$ cat src/rtl/visualizador_suma.sv
// visualizador_suma: captures the 9-bit adder sum on a load pulse and converts it
// to three BCD digits with a sequential double-dabble FSM. The registered result
// drives a 3-digit multiplexed 7-segment display with leading-zero blanking.
// The decimal point of the units digit shows the adder carry (sum[8]).
//
// Handshake: listo=1 only in IDLE, and a load is accepted on any rising clk edge
// where cargar=1 and listo=1. A load requested while listo=0 is dropped, not
// queued. valido is a one-cycle pulse in the cycle that bcd first holds the new
// value. Between two loads, bcd and the carry flag keep their previous values.
module visualizador_suma #(
  parameter int DIV_REFRESH = 50000
) (
  input  logic        clk,
  input  logic        rst,
  input  logic [8:0]  sum,
  input  logic        cargar,
  output logic        listo,
  output logic        valido,
  output logic [11:0] bcd,
  output logic [6:0]  seg,
  output logic        dp,
  output logic [2:0]  an,
  output logic [1:0]  o_dbg_estado
);

  localparam int RW = (DIV_REFRESH > 2) ? $clog2(DIV_REFRESH) : 1;

  typedef enum logic [1:0] {
    IDLE      = 2'd0,
    DESPLAZAR = 2'd1,
    FIN       = 2'd2
  } estado_t;

  estado_t       r_estado;
  estado_t       w_estado_sig;

  logic [8:0]    r_desp;        // shift register holding the remaining sum bits
  logic [11:0]   r_acc;         // BCD accumulator under construction
  logic [3:0]    r_iter;        // number of shifts already done
  logic          r_carry_trab;  // carry captured with the current conversion
  logic [11:0]   r_bcd;         // last completed conversion
  logic          r_carry_flag;  // carry that belongs to r_bcd

  logic [RW-1:0] r_refresco;
  logic [1:0]    r_idx;

  logic          w_acepta;
  logic          w_ultimo;
  logic [11:0]   w_acc_aj;
  logic [11:0]   w_acc_sig;
  logic [8:0]    w_desp_sig;
  logic [3:0]    w_nibble;
  logic          w_blanco;

  // Add 3 to a nibble that is 5 or more, so the next shift carries correctly.
  function automatic logic [3:0] f_ajuste(input logic [3:0] n);
    return (n >= 4'd5) ? (n + 4'd3) : n;
  endfunction

  // Active-low 7-segment code; anything outside 0..9 is shown blank.
  function automatic logic [6:0] f_seg(input logic [3:0] d);
    logic [6:0] s;
    case (d)
      4'd0:    s = 7'h40;
      4'd1:    s = 7'h79;
      4'd2:    s = 7'h24;
      4'd3:    s = 7'h30;
      4'd4:    s = 7'h19;
      4'd5:    s = 7'h12;
      4'd6:    s = 7'h02;
      4'd7:    s = 7'h78;
      4'd8:    s = 7'h00;
      4'd9:    s = 7'h10;
      default: s = 7'h7F;
    endcase
    return s;
  endfunction

  assign w_acepta   = (r_estado == IDLE) && cargar;
  assign w_ultimo   = (r_estado == DESPLAZAR) && (r_iter == 4'd8);
  assign w_acc_aj   = {f_ajuste(r_acc[11:8]), f_ajuste(r_acc[7:4]), f_ajuste(r_acc[3:0])};
  assign w_acc_sig  = {w_acc_aj[10:0], r_desp[8]};
  assign w_desp_sig = {r_desp[7:0], 1'b0};

  // FSM state register.
  always_ff @(posedge clk or posedge rst) begin
    if (rst) r_estado <= IDLE;
    else     r_estado <= w_estado_sig;
  end

  // FSM next state and handshake outputs.
  always_comb begin
    w_estado_sig = r_estado;
    listo        = 1'b0;
    valido       = 1'b0;
    case (r_estado)
      IDLE: begin
        listo = 1'b1;
        if (cargar) w_estado_sig = DESPLAZAR;
      end
      DESPLAZAR: begin
        if (r_iter == 4'd8) w_estado_sig = FIN;
      end
      FIN: begin
        valido       = 1'b1;
        w_estado_sig = IDLE;
      end
      default: w_estado_sig = IDLE;
    endcase
  end

  assign o_dbg_estado = r_estado;

  // Conversion datapath: load on accept, adjust-and-shift while converting.
  always_ff @(posedge clk or posedge rst) begin
    if (rst) begin
      r_desp       <= '0;
      r_acc        <= '0;
      r_iter       <= '0;
      r_carry_trab <= 1'b0;
    end else if (w_acepta) begin
      r_desp       <= sum;
      r_acc        <= '0;
      r_iter       <= '0;
      r_carry_trab <= sum[8];
    end else if (r_estado == DESPLAZAR) begin
      r_desp <= w_desp_sig;
      r_acc  <= w_acc_sig;
      r_iter <= r_iter + 4'd1;
    end
  end

  // Result registers change only when a conversion completes.
  always_ff @(posedge clk or posedge rst) begin
    if (rst) begin
      r_bcd        <= '0;
      r_carry_flag <= 1'b0;
    end else if (w_ultimo) begin
      r_bcd        <= w_acc_sig;
      r_carry_flag <= r_carry_trab;
    end
  end

  assign bcd = r_bcd;

  // Display scan: hold each digit for DIV_REFRESH cycles, then move to the next.
  always_ff @(posedge clk or posedge rst) begin
    if (rst) begin
      r_refresco <= '0;
      r_idx      <= '0;
    end else if (r_refresco == RW'(DIV_REFRESH - 1)) begin
      r_refresco <= '0;
      r_idx      <= (r_idx == 2'd2) ? 2'd0 : (r_idx + 2'd1);
    end else begin
      r_refresco <= r_refresco + RW'(1);
    end
  end

  // Digit selection, leading-zero blanking and decimal point.
  always_comb begin
    w_nibble = 4'd0;
    w_blanco = 1'b1;
    an       = 3'b111;
    case (r_idx)
      2'd0: begin
        an       = 3'b110;
        w_nibble = r_bcd[3:0];
        w_blanco = 1'b0;
      end
      2'd1: begin
        an       = 3'b101;
        w_nibble = r_bcd[7:4];
        w_blanco = (r_bcd[11:4] == 8'd0);
      end
      2'd2: begin
        an       = 3'b011;
        w_nibble = r_bcd[11:8];
        w_blanco = (r_bcd[11:8] == 4'd0);
      end
      default: begin
        an       = 3'b111;
        w_blanco = 1'b1;
      end
    endcase
    seg = w_blanco ? 7'h7F : f_seg(w_nibble);
    dp  = !((r_idx == 2'd0) && r_carry_flag);
  end

endmodule

$ cat config.mk
export PLATFORM = ihp-sg13g2
export DESIGN_NAME = visualizador_suma
export DESIGN_NICKNAME = d
export VERILOG_FILES = /design/src/rtl/visualizador_suma.sv
export SDC_FILE = /design/constraint.sdc
export NUM_CORES = 1
export LEC_CHECK = 0
export BUFFER_PORTS_ARGS = -buffer_cell sg13g2_buf_2
export CAP_MARGIN = 20
export CELL_PAD_IN_SITES_DETAIL_PLACEMENT = 0
export CELL_PAD_IN_SITES_GLOBAL_PLACEMENT = 2
export CORE_MARGIN = 30
export CORE_UTILIZATION = 30
export CTS_CLUSTER_DIAMETER = 100
export DETAILED_ROUTE_END_ITERATION = 8
export GPL_TIMING_DRIVEN = 0
export HOLD_SLACK_MARGIN = 0.15
export PLACE_DENSITY = 0.72
export SLEW_MARGIN = 20
export SYNTH_ARGS = -nofsm -noshare
export SYNTH_HDL_FRONTEND = slang
export SYNTH_SLANG_ARGS = --single-unit
export TNS_END_PERCENT = 20
$ cat constraint.sdc
create_clock -name clk -period 1.95 [get_ports clk]
set_input_delay 0.0975 -clock clk [delete_from_list [all_inputs] [get_ports clk]]
set_output_delay 0.0975 -clock clk [all_outputs]
set_load 0.01 [all_outputs]
Word level (Yosys, flattened, before mapping)
Memories as Yosys holds them, arrays and structs flattened.
Cells that the tools add are included.
{"block": "op_classes", "n_mux": 20, "eq_ne": 8, "n_reduce_logical": 10, "addsub": 6, "n_lt_le_gt_ge": 3}
{"op": "$mux W12", "n": 2}
{"op": "$mux W9", "n": 2}
{"op": "$add A16 B1 Y16 const B", "n": 1}
{"op": "$eq A16 B16 Y1 const B", "n": 1}
{"op": "$mux W16", "n": 1}
{"op": "$mux W4", "n": 4}
{"op": "$ge A4 B3 Y1 const B", "n": 3}
{"op": "$pmux W4 S3", "n": 1}
{"op": "$pmux W3 S3", "n": 1}
{"op": "$add A4 B2 Y4 const B", "n": 2}
{"op": "$logic_not A8 Y1", "n": 1}
{"op": "$mux W7", "n": 1}
{"op": "$mux W2", "n": 3}
{"op": "$add A4 B1 Y4 const B", "n": 1}
{"op": "$eq A2 B1 Y1 const B", "n": 2}
{"op": "$eq A2 B2 Y1 const B", "n": 2}
{"op": "$eq A4 B4 Y1 const B", "n": 1}
{"op": "$logic_not A2 Y1", "n": 2}
{"op": "$logic_not A4 Y1", "n": 1}
{"op": "$ne A2 B2 Y1 const B", "n": 2}
{"op": "$pmux W2 S2", "n": 1}
{"op": "$add A3 B2 Y3 const B", "n": 1}
{"op": "$logic_and A1 B1 Y1", "n": 3}
{"op": "$mux W3", "n": 1}
{"op": "other kinds (6)", "n": 7}
{"block": "word_totals", "regBits": 59, "input_bits": 12, "word_cells": 57, "output_inout_bits": 27, "memories": 1, "mem_bits_ro": 112}
{"name": "(no name shown)", "depth": 16, "width": 7, "rd": 1, "rd_clocked_by_memory_dff": 0, "write_ports": 0, "line": "63", "text": "case (d)"}

Longest topological paths before layout
Gate-level depths: netlist of run 1.
{"block": "depth", "ltp_word": 4, "ltp_mapped": 7}

Worst setup path before layout of run 1
Ideal clock, no wire load.
{"block": "synth_path", "path_kind": "register -> output", "start": "register r_idx[1]", "end": "output seg[3]", "arrival_ns": 1.003, "path_stages_with_launch": 8, "path_slack_ns": 0.849, "cell_sequence": "dfrbpq_1 buf_16 mux2_1 a22oi_1 buf_8 nand2_2 a221oi_1 o21ai_1"}
{"block": "synth_via", "elab_chain_len": 4, "word_cells_on_any_way": 7, "cone_classes": "eq/ne: 2; mux: 3; reduce/logical: 1; memory: 1"}
{"item": "from (decl)", "line": "45", "text": "logic [1:0] r_idx;"}
{"item": "from (signal assigned)", "line": "153", "text": "r_idx <= (r_idx == 2'd2) ? 2'd0 : (r_idx + 2'd1);"}
{"item": "$eq A2 B2 Y1 (tied with other cells)", "line": "164", "text": "case (r_idx)"}
{"item": "$pmux W4 S3", "line": "164"}
{"item": "$mem_v2 Z16 W7"}
{"item": "$mux W7 *", "line": "185", "text": "seg = w_blanco ? 7'h7F : f_seg(w_nibble);"}
{"item": "to (decl)", "line": "20", "text": "output logic [6:0] seg,"}
Mark *: on every way between the ends. The rest lies on a longest branch, timed or not.

Worst setup path after layout of run 1
Ends and elaborated chain as after synthesis.

==> results of run 1 <==
[path summary, 6_finish.rpt]
kind / slack, ns / endpoint
max in group asynchronous: 1.39 / r_refresco[9]
hold reg to reg: 0.29 / r_desp[7]
min in group clk: 0.29 / r_desp[7]
hold / removal: 0.24 / r_refresco[15]
setup / recovery: 0.15 / seg[3]
setup reg to reg: 0.34 / r_iter[0]
[registers in the layout, indices dropped and copies added (netlist names)]
name,cells
r_refresco,16
bcd,12
r_acc,12
r_desp,9
r_iter,4
o_dbg_estado,2
r_idx,2
r_carry_flag,1
r_carry_trab,1
[cells in the mapped netlist (all sizes together), types with 6 or more instances]
master  count
a22oi      17
inv        18
nand3      11
nand2      48
nor2       22
buf        14
nor3        6
xnor2      13
xor2        6
a21oi       9
mux2       12
o21ai      41
dfrbpq     59
[what timing repair did]
item                                    4_1_cts  5_1_grt
pin swaps                                     0        1
hold buffers                                 12        0
resized for setup                             1        4
endpoints found under the hold margin        11        0
endpoints found under the setup margin        2        5
[power groups by stage]
stage | Combinational, W | Clock, W | Sequential, W
global route | 0.00147 | 0.00105 | 0.00236
detailed placement | 0.00122 | 0 | 0.00234
floorplan | 0.000751 | 0 | 0.00230
finish | 0.00130 | 0.000981 | 0.00233
CTS | 0.00132 | 0.000995 | 0.00234
global placement | 0.00114 | 0 | 0.00234
[metal layers]
layer	vias to the layer above	GRT usage, %	wire length (um)
Metal2	1131	9.33	5550
Metal5	-	0	0
Metal4	0	0	30
Metal1	1293	-	-
Metal3	9	6.98	5310
[stage by stage]
stage          hold slack (ns)  cells
2_1_floorplan            0.208    310
3_5_place_dp             0.282    370
6_report                 0.237    404
3_3_place_gp             0.278    348
4_1_cts                  0.260    404
5_1_grt                  0.282    404
[worst register-to-register path, delay by kind of cell, from the launching register on]
kind	cells	stage delay [ns]
buf+inv	5	0.84
simple gates	3	0.28
flops	1	0.22
compound gates	1	0.15
[logic make-up after synthesis]
family	after synthesis	share of synthesized area, %
AND/OR/NAND/NOR	117	18.6
buffers and inverters	32	5.10
XOR/XNOR	19	5.17
multiplexers	12	4.08
AO/OA/AOI/OAI	71	12.9
flip-flops	59	54.2
[layout make-up]
type                       count  area (um2)  area share (%)
multi-input combinational    219        2180            33.6
buffer                        14         174            2.69
timing repair buffer          72         713            11.0
clock inverter                 5        27.2           0.421
clock buffer                  17         392            6.06
sequential                    59        2890            44.7
inverter                      18        98.0            1.51
==> out/qor.yml, run 1 <==
outcome:
  outcome: "complete, but fails checks"
  violations: "fanout limit"
floorplan:
  coreArea_um2: 17600
  row_count: 35
  dieArea_um2: 37400
  die_w_um: 193
  start_util_pct: 30.3
  die_height_um: 193
  pin_count: 39
  tap_cells: 0
cts:
  htree_levels: 4
  cts_sinks: 59
  cts_buffers: 17
  tritoncts: "built"
  clk_latency_ns: 0.33
  postCtsSetupRepairBufs: 0
  clock_tree.root_cell: "buf_4"
  cts.clk_slew.worst_paths_ns: 0.03
  cts_buffer_depth: 2
global_routing:
  grt_usage_pct: 4.02
  grt_pass1_vias: 2528
  antenna_found_initial: 0
  grt_pass1_wl_mm: 16.6
  grt_max_degree: 17
  grt_remaining_overflow: 0
drt:
  num_vias: 2433
  route.detailed.drc: 0
  vias_per_cell: 6.02
  antenna_left: 0
  wire_per_inst_um: 27.0
  dr.pass1.iters: 4
  drt_iter0_drc: 92
  finalWirelength_mm: 10.9
setup_path:
  worst_path_largest_cell_delay_ns: 0.21
  critPathMostFrequentCell: "buf_2"
  cp.arrival_ns: 1.70
  critical_path.startpoint: "r_idx[1]"
  end_kind: "output pin"
  crit_required_ns: 1.85
  path_depth: 10
  r2r_start: "o_dbg_estado[0]"
  path_class: "flip-flop to output pin"
  cp_max_fo: 8
  cp_num_buf_inv: 5
  cp_slowest_cell: "dfrbpq_1"
  start_kind: "flip-flop"
  path_cells: "buf_16 -> buf_2 -> mux2_1 -> a22oi_1 -> buf_8 -> buf_4 -> nand2_2 -> a221oi_1 -> o21ai_1 -> buf_2"
  path_delay_family: "buffers and inverters"
  reg2reg_depth: 9
run:
  cap_violations: 0
placement:
  port_buffers: 38
  hpwl_mm: 8.25
  globalplace.congestion: 0.493
  place_ws_ns: 0.305
  dpl_cell_area_um2: 5840
synthesis:
  ys_dominant_reg_cell: "dfrbpq_1"
  synth_fp_nets: 322
  syn_inst: 310
  synthTopCellsByArea: "dfrbpq_1, o21ai_1, nand2_1, mux2_1, xnor2_1"
  synth_top_area_cell: "dfrbpq_1"
  syn_area_um2: 5340
  ys_types: 33
  syn_area_per_cell_um2: 17.2
  yosysSeqAreaShare_pct: 54.2
  yosys.area.top_type_share_pct: 54.2
  ys_ff_latch: 59
  synth_warnings: 1
finish:
  diodes: 0
  final_design_area_no_fill_um2: 6470
  layout_common_cells: "dfrbpq_1, nand2_1, buf_2"
  finish.utilization_pct: 36.8
  fill_cells: 1146
  layout_commonest_cell: "dfrbpq_1"
  drive_gt1_share_pct: 17.8
  nNetsFinal: 413
  syn_to_final_growth_pct: 21.2
sta:
  tightest_slew_ns: 0.298
  fmax_ghz: 0.556
  clock_skew_ns: 0.00306
  finalHoldViolCount: 0
  relSlewSlack_pct: 88.1
  finalWorstPathRequiredPeriod_ns: 1.80
  fin_crit_sh_pct: 92.3
  finalWorstSetupSlack_ns: 0.151
  drv_fanout: 1
  rsz0062_at_grt: "false"
  slew_violations: 0
  tns_ns: 0
  setup_violations: 0
power_and_ir_drop:
  combPwrFrac_pct: 28.2
  vdd_drop_max_mv: 5.45
  power_w: 0.00461
  switchingPower_w: 0.00127
  p_clk_share_pct: 21.3
  switching_share_pct: 27.5
  seqPwrFrac_pct: 50.5
  cellPowerDensity_nw_per_um2: 712
  power_leakage_nw: 726
  p_int_w: 0.00334
min_path:
  min_path_type: "input port to async pin"
(Power assumes the default switching activity.)
==> run 2, diff against run 1 <==
--- a/config.mk
+++ b/config.mk
@@ -6,7 +6,6 @@
 export NUM_CORES = 1
 export LEC_CHECK = 0
 export BUFFER_PORTS_ARGS = -buffer_cell sg13g2_buf_2
-export CAP_MARGIN = 20
 export CELL_PAD_IN_SITES_DETAIL_PLACEMENT = 0
 export CELL_PAD_IN_SITES_GLOBAL_PLACEMENT = 2
 export CORE_MARGIN = 30
@@ -16,6 +15,7 @@
 export GPL_TIMING_DRIVEN = 0
 export HOLD_SLACK_MARGIN = 0.15
 export PLACE_DENSITY = 0.72
+export SETUP_SLACK_MARGIN = 0.4
 export SLEW_MARGIN = 20
 export SYNTH_ARGS = -nofsm -noshare
 export SYNTH_HDL_FRONTEND = slang
==> run 2 against run 1 <==
The flow still finishes with violations (fanout limit). Worst hold slack improved by 0.0055 ns. Final area rose by 3.6%. Maximum frequency is 12% higher. Sequential power about the same. Worst setup slack better by 0.20 ns. Highest routed layer unchanged. Routed wire length grew 1.9%.
==> out/qor.yml, run 2 (same netlist as run 1, synthesis figures left out) <==
outcome:
  outcome: "complete, but fails checks"
  violations: "fanout limit"
global_routing:
  grt_pass1_vias: 2570
  antenna_found_initial: 0
  grt_usage_pct: 4.08
  grt_max_degree: 17
  grt_pass1_wl_mm: 16.8
  grt_remaining_overflow: 0
sta:
  setup_violations: 0
  finalHoldViolCount: 0
  relSlewSlack_pct: 88.2
  slew_violations: 0
  clock_skew_ns: 0.00302
  holdWs_ns: 0.243
  fmax_ghz: 0.625
  tns_ns: 0
  tightest_slew_ns: 0.297
  finalWorstPathRequiredPeriod_ns: 1.60
  drv_fanout: 1
  rsz0062_at_grt: "true"
  fin_crit_sh_pct: 82.0
finish:
  fill_cells: 1142
  syn_to_final_growth_pct: 25.6
  finish.utilization_pct: 38.1
  seq_area_um2: 2890
  layout_commonest_cell: "dfrbpq_1"
  layout_common_cells: "dfrbpq_1, nand2_1, buf_2"
  drive_gt1_share_pct: 18.4
  nNetsFinal: 428
  final_design_area_no_fill_um2: 6700
  diodes: 0
  largest_reg_flops: 16
  multi_input_area_um2: 2180
  top_register: "r_refresco"
min_path:
  min_path_type: "input port to async pin"
floorplan:
  die_height_um: 193
  tap_cells: 0
  dieArea_um2: 37400
  row_count: 35
  start_util_pct: 30.3
  coreArea_um2: 17600
  pin_count: 39
  die_w_um: 193
setup_path:
  end_kind: "output pin"
  cp.arrival_ns: 1.50
  start_kind: "flip-flop"
  cp_max_fo: 8
  crit_required_ns: 1.85
  path_class: "flip-flop to output pin"
power_and_ir_drop:
  switching_share_pct: 27.6
  seqPwrFrac_pct: 49.0
  p_clk_share_pct: 20.6
  switchingPower_w: 0.00131
  p_int_w: 0.00344
  cellPowerDensity_nw_per_um2: 709
  combPwrFrac_pct: 30.4
  power_leakage_nw: 715
  power_w: 0.00475
  vdd_drop_max_mv: 5.90
cts:
  htree_levels: 4
  clock_tree.root_cell: "buf_4"
  cts_buffers: 17
  cts.clk_slew.worst_paths_ns: 0.03
  cts_sinks: 59
  tritoncts: "built"
  cts_buffer_depth: 2
  clk_latency_ns: 0.33
drt:
  route.detailed.drc: 0
  drt_iter0_drc: 81
  num_vias: 2482
  dr.pass1.iters: 4
  antenna_left: 0
  wl_metal4_um: 33
  wire_per_inst_um: 26.5
  finalWirelength_mm: 11.1
  wl_metal3_mm: 5.31
  vias_per_cell: 5.92
  wl_metal2_mm: 5.76
placement:
  globalplace.congestion: 0.493
  dpl_cell_area_um2: 5840
  port_buffers: 38
  hpwl_mm: 8.25
run:
  cap_violations: 0
-- run 2: power groups by stage --
stage          Sequential [W]  Clock [W]  Combinational (W)
6_report              0.00233   0.000980            0.00145
3_3_place_gp          0.00234          0            0.00114
4_1_cts               0.00234   0.000995            0.00141
2_1_floorplan         0.00230          0           0.000751
3_5_place_dp          0.00234          0            0.00122
5_1_grt               0.00236    0.00105            0.00161
-- run 2: layout make-up --
type,count,area share (%)
Multi-Input combinational cell,219,32.5
Clock buffer,17,5.85
Timing Repair Buffer,87,14.0
Inverter,18,1.46
Buffer,14,2.60
Sequential cell,59,43.2
Clock inverter,5,0.406
-- run 2: metal layers --
metal	global-route usage, %	part of all wire, %
Metal3	6.99	48
Metal2	9.58	52
Metal4	0	0.30
Metal5	0	0
-- run 2: final timing paths --
path	from	endpoint	slack, ns	depth (start not counted)
max reg2reg	o_dbg_estado[0]	r_iter[0]	0.43	9
min	rst	r_refresco[15]	0.24	3
min reg2reg	r_desp[7]	r_desp[7]	0.29	2
max in group asynchronous	rst	r_desp[8]	1.40	4
min in group clk	r_desp[7]	r_desp[7]	0.29	2
max	r_idx[1]	seg[3]	0.35	10
-- run 2: critical path, cell delays in order (launching register included) --
cell and delay, ns:
dfrbpq_2 0.20, buf_16 0.07, buf_16 0.07, mux2_1 0.15, a22oi_1 0.13, buf_8 0.12
buf_16 0.07, nand2_2 0.05, a221oi_1 0.15, o21ai_1 0.07, buf_2 0.10
-- run 2: repair_timing --
| item | CTS | global route |
|---|---|---|
| pin swaps | 5 | 7 |
| hold buffers | 12 | 0 |
| endpoints found under the hold margin | 11 | 0 |
| resized for setup | 17 | 3 |
| endpoints found under the setup margin | 15 | 17 |
| setup buffers | 7 | 8 |
-- run 2: through the flow --
step           instances  setup slack (ns)
2_1_floorplan        310             0.610
3_3_place_gp         348            0.0735
3_5_place_dp         370             0.305
4_1_cts              411             0.334
5_1_grt              419             0.244
6_report             419             0.350
==> run 3, diff against run 2 <==
--- a/config.mk
+++ b/config.mk
@@ -5,6 +5,7 @@
 export SDC_FILE = /design/constraint.sdc
 export NUM_CORES = 1
 export LEC_CHECK = 0
+export ABC_AREA = 1
 export BUFFER_PORTS_ARGS = -buffer_cell sg13g2_buf_2
 export CELL_PAD_IN_SITES_DETAIL_PLACEMENT = 0
 export CELL_PAD_IN_SITES_GLOBAL_PLACEMENT = 2
@@ -14,7 +15,7 @@
 export DETAILED_ROUTE_END_ITERATION = 8
 export GPL_TIMING_DRIVEN = 0
 export HOLD_SLACK_MARGIN = 0.15
-export PLACE_DENSITY = 0.72
+export PLACE_DENSITY = 0.76
 export SETUP_SLACK_MARGIN = 0.4
 export SLEW_MARGIN = 20
 export SYNTH_ARGS = -nofsm -noshare
==> constraint.sdc (replaced) <==
create_clock -name clk -period 1.4 [get_ports clk]
set_input_delay 0.07 -clock clk [delete_from_list [all_inputs] [get_ports clk]]
set_output_delay 0.07 -clock clk [all_outputs]
set_load 0.01 [all_outputs]
==> run 3 against run 2 <==
The flow finishes with violations (fanout limit, setup timing). First-iteration DRC count up 19%. Clock-buffer cell count unchanged. Flip-flop and latch count unchanged. Sequential share of layout area down 1.4 points. Area after synthesis down 4.0%. Critical endpoint is now an[2]. Largest power group unchanged. Highest routed layer unchanged.
==> out/qor.yml, run 3 <==
outcome:
  outcome: "complete, but fails checks"
  violations: "fanout limit, setup timing"
floorplan:
  pin_count: 39
  coreArea_um2: 16700
  die_w_um: 191
  tap_cells: 0
  die_height_um: 191
  dieArea_um2: 36400
  row_count: 34
  start_util_pct: 30.6
synthesis:
  yosys.area_share.simple_pct: 19.0
  yosys.area.top_type_share_pct: 56.4
  post-synth-top-count-cell: "dfrbpq_1"
  ys_types: 25
  ys_ff_latch: 59
  synth_mux_area_share_pct: 1.42
  yosysSeqAreaShare_pct: 56.4
  synth_commonest_cells: "dfrbpq_1, inv_1, nand2_1"
  syn_area_um2: 5120
  synth_compound_area_share_pct: 13.2
  synth_fp_nets: 335
  ys_dominant_reg_cell: "dfrbpq_1"
  synthTopCellsByArea: "dfrbpq_1, o21ai_1, nand2_1, inv_1, nor2_1"
  synth_comb_area_leader: "simple AND/OR/NAND/NOR gates"
  synth_warnings: 1
  synth_top_area_cell: "dfrbpq_1"
  synth_xor_area_share_pct: 3.12
  syn_area_per_cell_um2: 15.9
  syn_inst: 323
setup_path:
  cp_slowest_cell: "dfrbpq_2"
  critical_path.startpoint: "r_idx[1]"
  cp.arrival_ns: 1.39
  cp_max_fo: 4
  start_kind: "flip-flop"
  reg2reg_depth: 9
  path_class: "flip-flop to output pin"
  path_depth: 13
  reg2reg_setup_slack_ns: 0.07
  r2r_start: "r_refresco[1]"
  worst_path_largest_cell_delay_ns: 0.22
  cp_num_buf_inv: 12
  critPathMostFrequentCell: "buf_1"
  cp-endpoint: "an[2]"
  end_kind: "output pin"
  reg2reg_to: "r_refresco[14]"
  path_delay_family: "buffers and inverters"
  path_cells: "inv_4 -> nor2_2 -> inv_2 -> buf_1 -> buf_1 -> buf_1 -> buf_1 -> buf_1 -> buf_2 -> buf_2 -> buf_2 -> buf_1 -> buf_2"
  crit_required_ns: 1.33
global_routing:
  grt_pass1_vias: 2686
  antenna_found_initial: 0
  grt_usage_pct: 4.31
  grt_pass1_wl_mm: 17.5
  grt_remaining_overflow: 0
  grt_max_degree: 17
cts:
  cts_sinks: 59
  clock_tree.root_cell: "buf_4"
  htree_levels: 4
  cts.clk_slew.worst_paths_ns: 0.03
  tritoncts: "built"
  cts_buffers: 17
  clk_latency_ns: 0.33
  cts_buffer_depth: 2
sta:
  fin_crit_sh_pct: 104
  tightest_slew_ns: 0.445
  holdWs_ns: 0.282
  finalWorstPathRequiredPeriod_ns: 1.46
  drv_fanout: 1
  finalWorstSetupSlack_ns: -0.0614
  relSlewSlack_pct: 82.3
  finalHoldViolCount: 0
  slew_violations: 0
  clock_skew_ns: 0.00489
  setup_violations: 4
  rsz0062_at_grt: "true"
  fmax_ghz: 0.684
power_and_ir_drop:
  vdd_drop_max_mv: 45.3
  power_leakage_nw: 650
  power_w: 0.00663
  cellPowerDensity_nw_per_um2: 953
drt:
  dr.pass1.iters: 4
  vias_per_cell: 5.61
  wire_per_inst_um: 24.2
  route.detailed.drc: 0
  num_vias: 2552
  drt_iter0_drc: 96
  antenna_left: 0
  finalWirelength_mm: 11.0
placement:
  hpwl_mm: 7.86
  dpl_cell_area_um2: 5580
  port_buffers: 38
  globalplace.congestion: 0.494
finish:
  layout_commonest_cell: "dfrbpq_1"
  largest_reg_flops: 16
  seq_area_um2: 2910
  top_register: "r_refresco"
  diodes: 0
  nNetsFinal: 464
  drive_gt1_share_pct: 29.0
  multi_input_area_um2: 1990
  layout_common_cells: "dfrbpq_1, inv_1, buf_2"
  syn_to_final_growth_pct: 36.0
  fill_cells: 1061
  final_design_area_no_fill_um2: 6960
run:
  cap_violations: 0
min_path:
  min_path_type: "flip-flop to flip-flop"
-- run 3: where the power goes --
group | internal [W] | total (W) | switching [W]
clock network | 0.000869 | 0.00135 | 0.000485
logic | 0.000896 | 0.00199 | 0.00110
registers | 0.00304 | 0.00329 | 0.000247
-- run 3: logic make-up (layout without fill, tap and decap cells) --
kind of cell | Yosys count | after routing
simple gates | 115 | 115
mux | 4 | 4
flops | 59 | 59
compound gates | 71 | 71
xor+xnor | 11 | 11
buf+inv | 63 | 195
-- run 3: area by class of cell --
cell class / count / share of cell area [%]
Sequential cell: 59 / 41.7
Multi-Input combinational cell: 201 / 28.6
Timing Repair Buffer: 110 / 17.0
Clock buffer: 17 / 5.63
Inverter: 58 / 5.37
Buffer: 5 / 1.33
Clock inverter: 5 / 0.391
-- run 3: worst min-delay path by stage --
| stage | endpoint | start | depth (start not counted) |
|---|---|---|---|
| 3_3_place_gp | r_desp[0] | sum[0] | 3 |
| 4_1_cts | r_desp[0] | sum[0] | 4 |
| 6_report | r_iter[3] | r_iter[3] | 1 |
| 3_5_place_dp | r_desp[0] | sum[0] | 3 |
| 2_1_floorplan | r_desp[0] | sum[0] | 2 |
| 5_1_grt | r_desp[0] | sum[0] | 4 |
-- run 3: stage by stage --
step | util [%] | worst slack, ns | std cells | setup TNS (ns)
final | 41.7 | -0.0614 | 455 | -0.148
after global routing | 41.7 | -0.168 | 455 | -1.17
after CTS | 40.2 | -0.0571 | 446 | -0.211
after detailed placement | 33.4 | -0.253 | 376 | -2.43
after global placement | 32.7 | -0.205 | 361 | -2.07
after floorplan | - | 0.0305 | 323 | 0
-- run 3: what timing repair did --
item / in CTS / in global routing
hold endpoints to repair: 13 / 0
gates resized for setup: 67 / 30
setup buffers: 38 / 9
pin swaps: 27 / 27
hold buffers: 10 / 0
gates cloned: 0 / 0
setup endpoints to repair: 61 / 51
-- run 3: metal layers --
layer / global-route usage, % / vias to the layer above / routed length [um]
Metal1: - / 1379 / -
Metal2: 11.0 / 1122 / 6160
Metal3: 6.73 / 51 / 4600
Metal4: 0 / 0 / 246
Metal5: 0 / - / 0
